`src/rtl/multicycle_ctrl.sv`:
```
// Multi-cycle MIPS-subset control FSM: FETCH/DECODE/EXEC/MEM/WB sequencing with a memory-ready stall watchdog.
// Optional feature macro: MULTICYCLE_CTRL_JUMP_EN adds the J instruction (JUMP state, pc_src=10).
module multicycle_ctrl #(
  parameter int OPW       = 6,
  parameter int ALUOPW    = 2,
  parameter int STALL_MAX = 15
) (
  input  logic              clk,
  input  logic              rst_n,
  input  logic [OPW-1:0]    opcode,
  input  logic              zero,
  input  logic              mem_ready,
  output logic [ALUOPW-1:0] ALUop,
  output logic              RegDst,
  output logic              ALUsrc,
  output logic              Br,
  output logic              ZeroCheck,
  output logic              pc_write,
  output logic [1:0]        pc_src,
  output logic              ir_write,
  output logic              mem_read,
  output logic              mem_write,
  output logic              reg_write,
  output logic              mem_to_reg,
  output logic              err_timeout
);

  localparam int CNTW = $clog2(STALL_MAX + 1);

  localparam logic [OPW-1:0] OP_R    = OPW'(6'b000000);
  localparam logic [OPW-1:0] OP_BEQ  = OPW'(6'b000100);
  localparam logic [OPW-1:0] OP_BNE  = OPW'(6'b000101);
  localparam logic [OPW-1:0] OP_ADDI = OPW'(6'b001000);
  localparam logic [OPW-1:0] OP_LW   = OPW'(6'b100011);
  localparam logic [OPW-1:0] OP_SW   = OPW'(6'b101011);
`ifdef MULTICYCLE_CTRL_JUMP_EN
  localparam logic [OPW-1:0] OP_J    = OPW'(6'b000010);
`endif

  typedef enum logic [3:0] {
    IDLE,
    FETCH,
    DECODE,
    EXEC_R,
    EXEC_I,
    EXEC_BR,
    MEM_ADDR,
    MEM_RD,
    MEM_WR,
    WB_R,
    WB_I,
    WB_MEM,
`ifdef MULTICYCLE_CTRL_JUMP_EN
    JUMP,
`endif
    HALT
  } state_t;

  state_t          state_q, state_d;
  logic [CNTW-1:0] cnt_q, cnt_d;
  logic            err_q, err_d;
  logic [OPW-1:0]  op_q, op_d;
  logic            stall;

  always_ff @(posedge clk or negedge rst_n) begin
    if (!rst_n) begin
      state_q <= IDLE;
      cnt_q   <= '0;
      err_q   <= 1'b0;
      op_q    <= '0;
    end else begin
      state_q <= state_d;
      cnt_q   <= cnt_d;
      err_q   <= err_d;
      op_q    <= op_d;
    end
  end

  always_comb begin
    state_d    = state_q;
    cnt_d      = '0;
    err_d      = err_q;
    op_d       = op_q;
    stall      = 1'b0;
    ALUop      = '0;
    RegDst     = 1'b0;
    ALUsrc     = 1'b0;
    Br         = 1'b0;
    ZeroCheck  = 1'b0;
    pc_write   = 1'b0;
    pc_src     = 2'b00;
    ir_write   = 1'b0;
    mem_read   = 1'b0;
    mem_write  = 1'b0;
    reg_write  = 1'b0;
    mem_to_reg = 1'b0;

    case (state_q)
      IDLE: state_d = FETCH;
      FETCH: begin
        mem_read = 1'b1;
        if (mem_ready) begin
          ir_write = 1'b1;
          pc_write = 1'b1;
          state_d  = DECODE;
        end else begin
          stall = 1'b1;
        end
      end
      DECODE: begin
        // ALU precomputes the branch target while the opcode is being decoded.
        ALUsrc = 1'b1;
        op_d   = opcode;
        case (opcode)
          OP_R:           state_d = EXEC_R;
          OP_ADDI:        state_d = EXEC_I;
          OP_BEQ, OP_BNE: state_d = EXEC_BR;
          OP_LW, OP_SW:   state_d = MEM_ADDR;
`ifdef MULTICYCLE_CTRL_JUMP_EN
          OP_J:           state_d = JUMP;
`endif
          default:        state_d = FETCH;
        endcase
      end
      EXEC_R: begin
        ALUop   = ALUOPW'(2'b10);
        state_d = WB_R;
      end
      EXEC_I: begin
        ALUsrc  = 1'b1;
        state_d = WB_I;
      end
      EXEC_BR: begin
        ALUop     = ALUOPW'(2'b01);
        Br        = 1'b1;
        ZeroCheck = (op_q == OP_BEQ);
        pc_write  = (zero == ZeroCheck);
        pc_src    = 2'b01;
        state_d   = FETCH;
      end
      MEM_ADDR: begin
        ALUsrc  = 1'b1;
        state_d = (op_q == OP_SW) ? MEM_WR : MEM_RD;
      end
      MEM_RD: begin
        mem_read = 1'b1;
        if (mem_ready) state_d = WB_MEM;
        else           stall   = 1'b1;
      end
      MEM_WR: begin
        mem_write = 1'b1;
        if (mem_ready) state_d = FETCH;
        else           stall   = 1'b1;
      end
      WB_R: begin
        reg_write = 1'b1;
        RegDst    = 1'b1;
        state_d   = FETCH;
      end
      WB_I: begin
        reg_write = 1'b1;
        state_d   = FETCH;
      end
      WB_MEM: begin
        reg_write  = 1'b1;
        mem_to_reg = 1'b1;
        state_d    = FETCH;
      end
`ifdef MULTICYCLE_CTRL_JUMP_EN
      JUMP: begin
        pc_write = 1'b1;
        pc_src   = 2'b10;
        state_d  = FETCH;
      end
`endif
      HALT:    state_d = HALT;
      default: state_d = IDLE;
    endcase

    // Watchdog: the STALL_MAX-th consecutive wait cycle parks the FSM in HALT.
    if (stall) begin
      if (cnt_q == CNTW'(STALL_MAX - 1)) begin
        state_d = HALT;
        err_d   = 1'b1;
      end else begin
        cnt_d = cnt_q + CNTW'(1);
      end
    end
  end

  assign err_timeout = err_q;

endmodule
```
`config.mk`:
```
export PLATFORM = asap7
export DESIGN_NAME = multicycle_ctrl
export DESIGN_NICKNAME = d
export VERILOG_FILES = /design/src/rtl/multicycle_ctrl.sv
export SDC_FILE = /design/constraint.sdc
export NUM_CORES = 1
export LEC_CHECK = 0
export ABC_AREA = 1
export BUFFER_PORTS_ARGS = -buffer_cell BUFx2_ASAP7_75t_R
export CORE_ASPECT_RATIO = 0.8
export CORE_MARGIN = 1.5
export CORE_UTILIZATION = 30
export CORNER = TC
export CTS_BUF_LIST = BUFx4_ASAP7_75t_R
export CTS_CLUSTER_SIZE = 25
export DETAILED_ROUTE_END_ITERATION = 10
export PLACE_DENSITY = 0.61
export SLEW_MARGIN = 20
export SYNTH_ARGS = -nofsm -noshare
export SYNTH_HDL_FRONTEND = slang
export SYNTH_SLANG_ARGS = --single-unit
```
`constraint.sdc`:
```
# times in ps, capacitances in fF
create_clock -name clk -period 272 [get_ports clk]
set_clock_uncertainty 5 [all_clocks]
set_input_delay 68 -clock clk [delete_from_list [all_inputs] [get_ports clk]]
set_output_delay 68 -clock clk [all_outputs]
set_load 2 [all_outputs]
```
==> results of run 1 <==
==> through the flow <==
step | setup TNS [ps] | instances
2_1_floorplan | 0 | 162
3_3_place_gp | 0 | 240
3_5_place_dp | 0 | 240
4_1_cts | -306.2 | 259
5_1_grt | -389.3 | 271
6_report | -288.3 | 271
==> registers in the layout, summed over array words and instances, names as in the netlist <==
register,flops
op_q,6
state_q,4
cnt_q,4
err_timeout,1
==> power groups by stage <==
stage	Clock (mW)	Sequential [mW]	Combinational, mW
final	0.0467	0.0997	0.375
after global routing	0.0500	0.101	0.392
after CTS	0.0481	0.101	0.332
after detailed placement	0	0.105	0.268
after global placement	0	0.104	0.267
after floorplan	0	0.109	0.210
==> critical path, delay by kind of cell, from the launching register on <==
| family | cells | cell delay [ps] |
|---|---|---|
| AO/OA/AOI/OAI | 1 | 12 |
| AND/OR/NAND/NOR | 3 | 48 |
| buffers and inverters | 3 | 59 |
| flip-flops | 1 | 62 |
==> area by class of cell <==
| cell class | count | area, um^2 |
|---|---|---|
| fillers | 312 | 32.44 |
| multi-input cells | 99 | 11.07 |
| repair buffers | 63 | 6.007 |
| flip-flops and latches | 15 | 5.686 |
| well taps | 50 | 1.458 |
| inverters | 24 | 1.283 |
| tie cells | 16 | 0.6998 |
| clock buffers | 4 | 0.4082 |
==> what timing repair did <==
item	CTS	global route
setup buffers	15	12
resized for setup	25	8
endpoints found under the setup margin	13	17
gates cloned	0	0
hold buffers	0	0
pin swaps	8	17
==> metal layers <==
| layer | vias to the layer above | track usage, % |
|---|---|---|
| M4 | 11 | 1.329 |
| M7 | - | 0 |
| M1 | 587 | - |
| M3 | 59 | 6.726 |
| M6 | 0 | 0 |
| M5 | 0 | 1.201 |
| M2 | 729 | 10.42 |
==> how the worst max path moves through the flow <==
stage	start	end	cells after the start
2_1_floorplan	state_q[1]$_DFF_PN0_	ALUop[0]	5
3_3_place_gp	state_q[3]$_DFF_PN0_	pc_write	6
3_5_place_dp	state_q[2]$_DFF_PN0_	pc_write	6
4_1_cts	state_q[1]$_DFF_PN0_	pc_write	7
5_1_grt	state_q[3]$_DFF_PN0_	pc_write	7
6_report	state_q[3]$_DFF_PN0_	pc_write	7
==> logic make-up (layout without fill, tap and decap cells) <==
kind of cell | count (synthesis) | in the layout | synth area share (%)
compound gates | 27 | 27 | 15.67
other cells | 2 | 16 | 0.4702
flops | 15 | 15 | 30.56
xor+xnor | 3 | 3 | 2.586
simple gates | 69 | 69 | 39.66
buf+inv | 32 | 91 | 11.05
==> cells in the final DEF, fill, tap and decap left out <==
master	n
AOI21x1	7
OA21x2	2
TIELOx1	1
DFFASRHQNx1	15
AND4x1	1
INVx2	1
BUFx3	42
AND3x2	3
INVx5	1
BUFx4	4
NAND2x1	13
XNOR2x2	1
NOR3x1	1
OAI21x1	8
INVx4	1
OR3x1	3
NOR2x1	22
AND3x1	2
AND3x4	1
NOR2x2	6
NAND2x2	9
NAND3x1	3
AO21x1	8
TIEHIx1	15
OR4x1	2
OA211x2	1
INVx1	17
NOR3x2	1
AND2x4	1
INVx3	4
AND2x2	1
BUFx6f	11
BUFx2	10
XOR2x2	2
AOI22x1	1
==> out/metrics.cfg, run 1 <==
[run_status]
status=finished with violations
violations=negative setup slack

[worst_setup_path]
max_stage_delay_ps=62
cp_cell_sequence=BUFx3, AND2x4, NAND2x2, NOR2x1, INVx1, OAI21x1, BUFx3
critPathArrivalTime_ps=232
critPathLaunchType=flip-flop
path_class=reg2out
cp_max_fo=2
worst_r2r_path_depth=11
crit_top_cell=BUFx3
critPathSlowestCell=DFFASRHQNx1
cp_data_required_time_ps=199
reg2reg_to=state_q[0]$_DFF_PN0_
worst_setup_path_end_kind=primary output
ff2ff_setup_slack_ps=6
regToRegStartpoint=state_q[0]$_DFF_PN0_

[final_layout]
nets=232
area_growth_pct=43.03
final_area_um2=26.61
layout-drive-gt1-share_pct=46.15
finish.utilization_pct=45.06
insertedDiodeCount=0

[logic_synthesis]
syn_avg_cell_area_um2=0.1257
synth_area_leaders=DFFASRHQNx1 (31%), NOR2x1 (11%), NAND2x1 (7.5%)
syn_area_um2=18.60
synth_seq_cells=15
synth.distinct_cells=34
yosysTopAreaCellShare_pct=30.56
yosys_warnings=1
synth-seq-area-share_pct=30.56
ys_top_cells_by_count=NOR2x1 (24), INVx1 (19), NAND2x1 (16)
synth_top_flop_cell=DFFASRHQNx1
yosys.area.top_type=DFFASRHQNx1
syn_inst=148
async_flop_share_pct=100.0
synth_most_common_cell=NOR2x1

[placed_design]
place_ws_ps=9.429
post-dp-hpwl_um=299
dpl-instance-area_um2=22.64
place_congestion=0.5224
portBuffers=23

[floorplan]
io_pins=25
core_um2=59.05
rows=25
start_util_pct=31.51
dieArea_um2=118.5
die_h_um=10.04
die_w_um=11.80

[global_route]
grt_max_degree=16
gr-total-overflow=0
grt_pass1_wl_um=613
track_usage_pct=4.024
first_global_vias=1330

[clock_tree]
htree_num_levels=1
cts_root_buffer=BUFx4
clk_pin_slew_ps=19
clock-sinks=15
cts-buffers-inserted=3
clockBufferDepth=2
cts_tree=done
clk_latency_ps=49

[timing]
finalCritPeriodShare_pct=112.3
hold_viol=0
relSlewSlack_pct=78.43
setup_slack_ps=-33.43
whs_ps=15.54
max_clock_freq_ghz=3.274
tightest_slew_ps=69.03
grt_setup_unrepaired=true
setup_viol=13
layout_min_cycle_time_ps=305.4
maxSlewViolCount=0

[power_and_ir_drop]
seqPwrFrac_pct=19.1
powerDensity_nw_per_um2=19590
intPower_uw=303.9
p_leak_nw=24.61
clkPwrFrac_pct=9.0
power_uw=521.1
combPwrFrac_pct=71.9
vdd.ir_drop.worst_uv=4017
power.switching_uw=217.2
sw_frac_of_total_pct=41.69

[worst_hold_path]
hp-class=in2async

[drt]
wl_m2_um=177
routed.top_layer=M5
drt_first_pass_iters=2
wl_m3_um=163
wl_per_cell_um=1.410
initialDrtViolationCount=1
dr_total_vias=1386
vias_per_cell=5.114
drt_drc_violations_left=0
wl_m4_um=29
wl_um=382
drtAntennaViolNets=0

[run]
maxCapViolCount=0

Note: power is estimated with default switching activity, not from simulation.
==> run 2: changes to the inputs <==
==> constraint.sdc (replaced) <==
# times in ps, capacitances in fF
create_clock -name clk -period 315 [get_ports clk]
set_clock_uncertainty 5 [all_clocks]
set_input_delay 78.75 -clock clk [delete_from_list [all_inputs] [get_ports clk]]
set_output_delay 78.75 -clock clk [all_outputs]
set_load 2 [all_outputs]
==> run 2 against run 1 <==
  * The run still ends with negative setup slack unresolved
  * Flip-flop and latch count unchanged
  * Design area decreased by 8.2%
  * Count of clock-buffer cells in the layout unchanged
  * Core utilization decreased by 3.7 points
  * Sequential power decreased by 9.6%
  * Combinational power decreased by 30%
  * Via count decreased by 2.9%
  * Power decreased by 24%
  * Critical endpoint unchanged
  * Highest routed layer unchanged
==> out/metrics.cfg, run 2 (synthesis gave the netlist of run 1 again) <==
[final_layout]
mostFrequentLayoutCells=BUFx3 (27), NOR2x1 (24), INVx1 (18)  ; was BUFx3 (42), NOR2x1 (22), INVx1 (17)
finish.utilization_pct=41.36  ; was 45.06%
largest_reg_flops=6  ; unchanged
largestRegisters=op_q x6, cnt_q x4, state_q x4  ; unchanged
insertedDiodeCount=0  ; unchanged
layout-drive-gt1-share_pct=39.51  ; was 46.15%
top_register=op_q  ; unchanged
fin_cells=255  ; was 271
final_common_cell=BUFx3  ; unchanged
final_area_um2=24.42  ; was 26.61 um^2
nets=216  ; was 232
area_growth_pct=31.27  ; was 43.03%

[timing]
relSlewSlack_pct=78.34  ; was 78.43%
hold_viol=0  ; unchanged
maxSlewViolCount=0  ; unchanged
tightest_slew_ps=69.30  ; was 69.03 ps
max_clock_freq_ghz=3.155
setup_slack_ps=-1.923  ; was -33.43 ps
layout_min_cycle_time_ps=316.9
finalCritPeriodShare_pct=100.6
setup_viol=1  ; was 13
whs_ps=26.04  ; was 15.54 ps
grt_setup_unrepaired=true  ; unchanged

[global_route]
busiest_layer=M2  ; unchanged
use_m4_pct=1.500  ; was 1.329%
grt_util_m3_pct=5.885  ; was 6.726%
track_usage_pct=3.628  ; was 4.024%
grtUsagem2_pct=9.412  ; was 10.42%
grt_pass1_wl_um=557  ; was 613 um
grt_max_degree=16  ; unchanged
first_global_vias=1211  ; was 1330
gr-total-overflow=0  ; unchanged

[drt]
drt_drc_violations_left=0  ; unchanged
drtAntennaViolNets=0  ; unchanged
initialDrtViolationCount=12  ; was 1
wl_um=354  ; was 382 um
dr_total_vias=1346  ; was 1386
vias_per_cell=5.278  ; was 5.114
wl_per_cell_um=1.388  ; was 1.410 um
drt_first_pass_iters=3  ; was 2

[clock_tree]
clk_pin_slew_ps=19  ; about the same
cts_tree=done  ; unchanged
cts_root_buffer=BUFx4  ; unchanged
clk_latency_ps=50  ; was 49 ps
postCtsHoldBufs=0  ; unchanged
htree_num_levels=1  ; unchanged
clockBufferDepth=2  ; unchanged
cts-buffers-inserted=3  ; unchanged
clock-sinks=15  ; unchanged

[floorplan]
dieArea_um2=118.5  ; unchanged
core_um2=59.05  ; unchanged
start_util_pct=31.51  ; unchanged
io_pins=25  ; unchanged
die_h_um=10.04  ; unchanged
rows=25  ; unchanged
die_w_um=11.80  ; unchanged

[placed_design]
portBuffers=23  ; unchanged
place_ws_ps=37.90  ; was 9.429 ps
place_inst=233  ; was 240
place_congestion=0.5188  ; was 0.5224
dpl-instance-area_um2=22.02  ; was 22.64 um^2
post-dp-hpwl_um=287.9  ; was 299 um

[worst_setup_path]
path_class=reg2out  ; unchanged
critPathLaunchType=flip-flop  ; unchanged
worst_setup_path_end_kind=primary output  ; unchanged
critPathArrivalTime_ps=233  ; was 232 ps
cp_max_fo=3  ; was 2
cp_data_required_time_ps=231  ; was 199 ps

[run_status]
status=finished with violations  ; unchanged
violations=negative setup slack  ; unchanged

[worst_hold_path]
hp-class=in2async  ; unchanged

[power_and_ir_drop]
powerDensity_nw_per_um2=16110  ; was 19590 nW/um^2
p_leak_nw=20.48  ; was 24.61 nW
vdd.ir_drop.worst_uv=2956  ; was 4017 uV

[run]
maxCapViolCount=0  ; unchanged

[run 2: worst paths after layout]
| check | end | from | cells after the start | slack (ps) |
|---|---|---|---|---|
| max | pc_write | op_q[3]$_DFFE_PN0P_ | 5 | -2 |
| min | cnt_q[1]$_DFF_PN0_ | rst_n | 1 | 26 |
| max reg2reg | op_q[3]$_DFFE_PN0P_ | state_q[3]$_DFF_PN0_ | 8 | 33 |
| min reg2reg | err_timeout$_DFFE_PN0P_ | err_timeout$_DFFE_PN0P_ | 1 | 51 |
| max in group asynchronous | op_q[4]$_DFFE_PN0P_ | rst_n | 1 | 258 |
| min in group clk | op_q[5]$_DFFE_PN0P_ | opcode[5] | 2 | 46 |
[run 2: area by class of cell]
class	instances	area (um^2)
Multi-Input combinational cell	99	10.83
Tap cell	50	1.458
Tie cell	16	0.6998
Timing Repair Buffer	47	4.112
Fill cell	312	34.63
Sequential cell	15	5.686
Clock buffer	4	0.4082
Inverter	24	1.225
[run 2: metal layers]
metal | vias up | wire length (um) | share of wire, %
M1 | 555 | - | -
M2 | 713 | 164 | 46
M4 | 11 | 33 | 9.3
M6 | 0 | 0 | 0
M5 | 0 | 7 | 2.0
M3 | 67 | 148 | 42
M7 | - | 0 | 0
[run 2: what timing repair did]
action	in CTS	in global routing
pin swaps	3	9
setup endpoints to repair	10	10
setup buffers	7	12
resized for setup	4	11
[run 2: power breakdown]
group / internal (mW) / total (mW) / switching [mW]
clock: 0.0228 / 0.0414 / 0.0186
combinational: 0.125 / 0.262 / 0.137
sequential: 0.0733 / 0.0901 / 0.0168
[run 2: worst max-delay path: stages, from the launching register on]
cell and delay [ps]:
DFFASRHQNx1 69, AND4x1 26, NAND2x1 18, XNOR2x2 38
OAI21x1 12, BUFx3 20
[run 2: metrics by stage]
| stage | setup TNS [ps] | power (mW) |
|---|---|---|
| detailed placement | 0 | 0.3055 |
| CTS | -10.93 | 0.3696 |
| global route | -31.95 | 0.4094 |
| global placement | 0 | 0.3056 |
| floorplan | 0 | 0.2751 |
| finish | -1.923 | 0.3935 |
==> run 3: changes to the inputs <==
--- a/config.mk
+++ b/config.mk
@@ -5,7 +5,6 @@
 export SDC_FILE = /design/constraint.sdc
 export NUM_CORES = 1
 export LEC_CHECK = 0
-export ABC_AREA = 1
 export BUFFER_PORTS_ARGS = -buffer_cell BUFx2_ASAP7_75t_R
 export CORE_ASPECT_RATIO = 0.8
 export CORE_MARGIN = 1.5
==> run 3 against run 2 <==
  * The flow still finishes with violations (negative setup slack)
  * Sequential share of layout area grew 3.9 points
  * Die area shrank 11%
  * Register-to-register slack gained 20 ps
  * Critical path type unchanged
  * Largest cell class unchanged
  * Largest power group unchanged
==> out/metrics.cfg, run 3 <==
[worst_setup_path]
critPathArrivalTime_ps=265  ; was 233 ps
cp_cell_sequence=INVx1, AND4x1, AND3x1, XNOR2x2, AO21x1, BUFx3  ; was AND4x1, NAND2x1, XNOR2x2, OAI21x1, BUFx3
critPathLaunch=op_q[2]$_DFFE_PN0P_  ; was op_q[3]$_DFFE_PN0P_
timing.critical_path.buf_inv=2  ; was 1
critPathSlowestCell=DFFASRHQNx1  ; unchanged
crit_cells=6  ; was 5
max_stage_delay_ps=62  ; was 69 ps
critical_path.top_delay_family=flip-flops  ; unchanged
cp_data_required_time_ps=231  ; about the same
regToRegStartpoint=state_q[0]$_DFF_PN0_  ; was state_q[3]$_DFF_PN0_
ff2ff_setup_slack_ps=53  ; was 33 ps
worst_setup_path_end_kind=primary output  ; unchanged
path_class=reg2out  ; unchanged
worst_r2r_path_depth=5  ; was 8
crit_path_end=pc_write  ; unchanged
critPathLaunchType=flip-flop  ; unchanged
reg2reg_to=state_q[2]$_DFF_PN0_  ; was op_q[3]$_DFFE_PN0P_
cp_max_fo=2  ; was 3

[logic_synthesis]
synth-seq-area-share_pct=36.14  ; was 30.56%
yosys.area.top_type=DFFASRHQNx1  ; unchanged
async_flop_share_pct=100.0  ; unchanged
synth_top_flop_cell=DFFASRHQNx1  ; unchanged
synth_seq_cells=15  ; unchanged
synth_area_leaders=DFFASRHQNx1 (36%), AND3x1 (10%), AO21x1 (5.6%)  ; was DFFASRHQNx1 (31%), NOR2x1 (11%), NAND2x1 (7.5%)
yosys_warnings=1  ; unchanged
synth_most_common_cell=AND3x1  ; was NOR2x1
yosysTopAreaCellShare_pct=36.14  ; was 30.56%
syn_avg_cell_area_um2=0.1239  ; was 0.1257 um^2
syn_area_um2=15.73  ; was 18.60 um^2
ys_top_cells_by_count=AND3x1 (18), DFFASRHQNx1 (15), INVx1 (14)  ; was NOR2x1 (24), INVx1 (19), NAND2x1 (16)
syn_inst=127  ; was 148
synth.distinct_cells=29  ; was 34

[timing]
max_clock_freq_ghz=2.868  ; was 3.155 GHz
grt_setup_unrepaired=true  ; unchanged
setup_viol=1  ; unchanged
relSlewSlack_pct=78.23  ; was 78.34%
tightest_slew_ps=69.66  ; was 69.30 ps
finalCritPeriodShare_pct=110.7  ; was 100.6%
setup_slack_ps=-33.66  ; was -1.923 ps
fin_tns_setup_ps=-33.66  ; was -1.923 ps
hold_viol=0  ; unchanged
layout_min_cycle_time_ps=348.7  ; was 316.9 ps
maxSlewViolCount=0  ; unchanged

[run_status]
status=finished with violations  ; unchanged
violations=negative setup slack  ; unchanged

[floorplan]
dieArea_um2=105.2  ; was 118.5 um^2
rows=23  ; was 25
start_util_pct=31.49  ; was 31.51%
die_w_um=11.10  ; was 11.80 um
die_h_um=9.477  ; was 10.04 um
io_pins=25  ; unchanged
core_um2=49.97  ; was 59.05 um^2

[global_route]
gr-total-overflow=0  ; unchanged
first_global_vias=1248  ; was 1211
track_usage_pct=4.091  ; was 3.628%
grt_pass1_wl_um=564  ; was 557 um
grt_max_degree=16  ; unchanged

[placed_design]
post-dp-hpwl_um=269.3  ; was 287.9 um
portBuffers=23  ; unchanged
place_congestion=0.5311  ; was 0.5188

[power_and_ir_drop]
p_leak_nw=17.04  ; was 20.48 nW
powerDensity_nw_per_um2=14650  ; was 16110 nW/um^2
vdd.ir_drop.worst_uv=3764  ; was 2956 uV

[final_layout]
insertedDiodeCount=0  ; unchanged
nets=189  ; was 216
largestRegisters=op_q x6, cnt_q x4, state_q x4  ; unchanged
layout-drive-gt1-share_pct=41.01  ; was 39.51%
largest_reg_flops=6  ; unchanged
mostFrequentLayoutCells=BUFx2 (21), AND3x1 (18), BUFx3 (18)  ; was BUFx3 (27), NOR2x1 (24), INVx1 (18)
top_register=op_q  ; unchanged
fillers=277  ; was 312
final_common_cell=BUFx2  ; was BUFx3
final-seq-area_um2=5.686  ; unchanged
area_growth_pct=32.99  ; was 31.27%
finish.utilization_pct=41.87  ; was 41.36%
multi_input_area_um2=8.733  ; was 10.83 um^2

[worst_hold_path]
hp-class=in2async  ; unchanged

[drt]
wl_um=349  ; was 354 um
wl_m4_um=32  ; was 33 um
drt_drc_violations_left=0  ; unchanged
drtAntennaViolNets=0  ; unchanged
wl_per_cell_um=1.558  ; was 1.388 um
dr_total_vias=1350  ; was 1346
initialDrtViolationCount=31  ; was 12
vias_per_cell=6.027  ; was 5.278
wl_m3_um=159  ; was 148 um
wl_m2_um=146  ; was 164 um
drt_first_pass_iters=2  ; was 3

[clock_tree]
cts_root_buffer=BUFx4  ; unchanged
htree_num_levels=1  ; unchanged
cts_tree=done  ; unchanged
clk_pin_slew_ps=20  ; was 19 ps
clk_latency_ps=50  ; about the same
cts-buffers-inserted=3  ; unchanged
postCtsHoldBufs=0  ; unchanged
clockBufferDepth=2  ; unchanged
clock-sinks=15  ; unchanged

[run]
maxCapViolCount=0  ; unchanged

[run 3: cell count changes in the layout (fill, tap and decap cells not counted), moves of 6 or more]
cell / delta
AOI21x1: -6
AND3x1: +16
BUFx3: -9
INVx1: -6
AND2x2: +7
OAI21x1: -6
NOR2x1: -16
NAND2x2: -6
NAND2x1: -11
[run 3: worst min path at each step]
stage | from | endpoint | depth (start not counted)
2_1_floorplan | rst_n | cnt_q[0]$_DFF_PN0_ | 0
3_3_place_gp | err_timeout$_DFFE_PN0P_ | err_timeout$_DFFE_PN0P_ | 2
3_5_place_dp | err_timeout$_DFFE_PN0P_ | err_timeout$_DFFE_PN0P_ | 2
4_1_cts | rst_n | err_timeout$_DFFE_PN0P_ | 1
5_1_grt | rst_n | err_timeout$_DFFE_PN0P_ | 1
6_report | rst_n | err_timeout$_DFFE_PN0P_ | 1
[run 3: cells by family after synthesis]
logic type / count (synthesis) / share of synthesized area, %
xor gates and xnor gates: 3 / 3.058
DFF: 15 / 36.14
buffers and inverters: 23 / 8.248
other: 2 / 0.5561
AOI/OAI and AO/OA: 25 / 17.33
and+or+nand+nor: 59 / 34.66
[run 3: worst reg2reg max path, stage delays in order, from the launching register on]
cell	delay, ps
DFFASRHQNx1	66
BUFx3	36
XOR2x2	37
AO32x1	28
AND3x1	42
AO221x1	31
[run 3: area by class of cell]
cell class,instances,share of cell area (%)
Multi-Input combinational cell,87,41.74
Sequential cell,15,27.18
Timing Repair Buffer,41,16.24
Tap cell,46,6.411
Inverter,15,3.345
Tie cell,16,3.345
Clock buffer,3,1.463
Clock inverter,1,0.2787
[run 3: where the power goes]
| part | leakage, nW | switching (mW) | internal [mW] | total (mW) |
|---|---|---|---|---|
| Sequential | 2.38 | 0.0178 | 0.0706 | 0.0885 |
| Combinational | 14.2 | 0.0815 | 0.0994 | 0.181 |
| Clock | 0.409 | 0.0191 | 0.0180 | 0.0371 |
| Total | 17.0 | 0.118 | 0.188 | 0.307 |
[run 3: stage by stage]
stage          power, mW  setup WS, ps  hold WS (ps)  area, um^2  std cells
2_1_floorplan     0.2103         40.44         52.59       16.34        141
3_3_place_gp      0.2399         22.10         66.97       19.17        207
3_5_place_dp      0.2418         18.15         67.70       19.17        207
4_1_cts           0.2933        -33.10         25.77       20.35        219
5_1_grt           0.3181        -37.88         24.77       20.92        224
6_report          0.3065        -33.66         24.89       20.92        224
[run 3: timing repair]
item | in CTS | in global routing
gates resized for setup | 7 | 3
endpoints found under the setup margin | 9 | 4
setup buffers | 8 | 5
cloned | 0 | 0
hold endpoints to repair | 0 | 0
pin swaps | 0 | 3
[run 3: layer usage]
metal / vias up / GRT usage, % / part of all wire [%]
M3: 77 / 7.803 / 46
M1: 531 / - / -
M7: - / 0 / 0
M2: 727 / 8.896 / 42
M5: 0 / 1.212 / 2.9
M4: 15 / 2.024 / 9.2
M6: 0 / 0 / 0
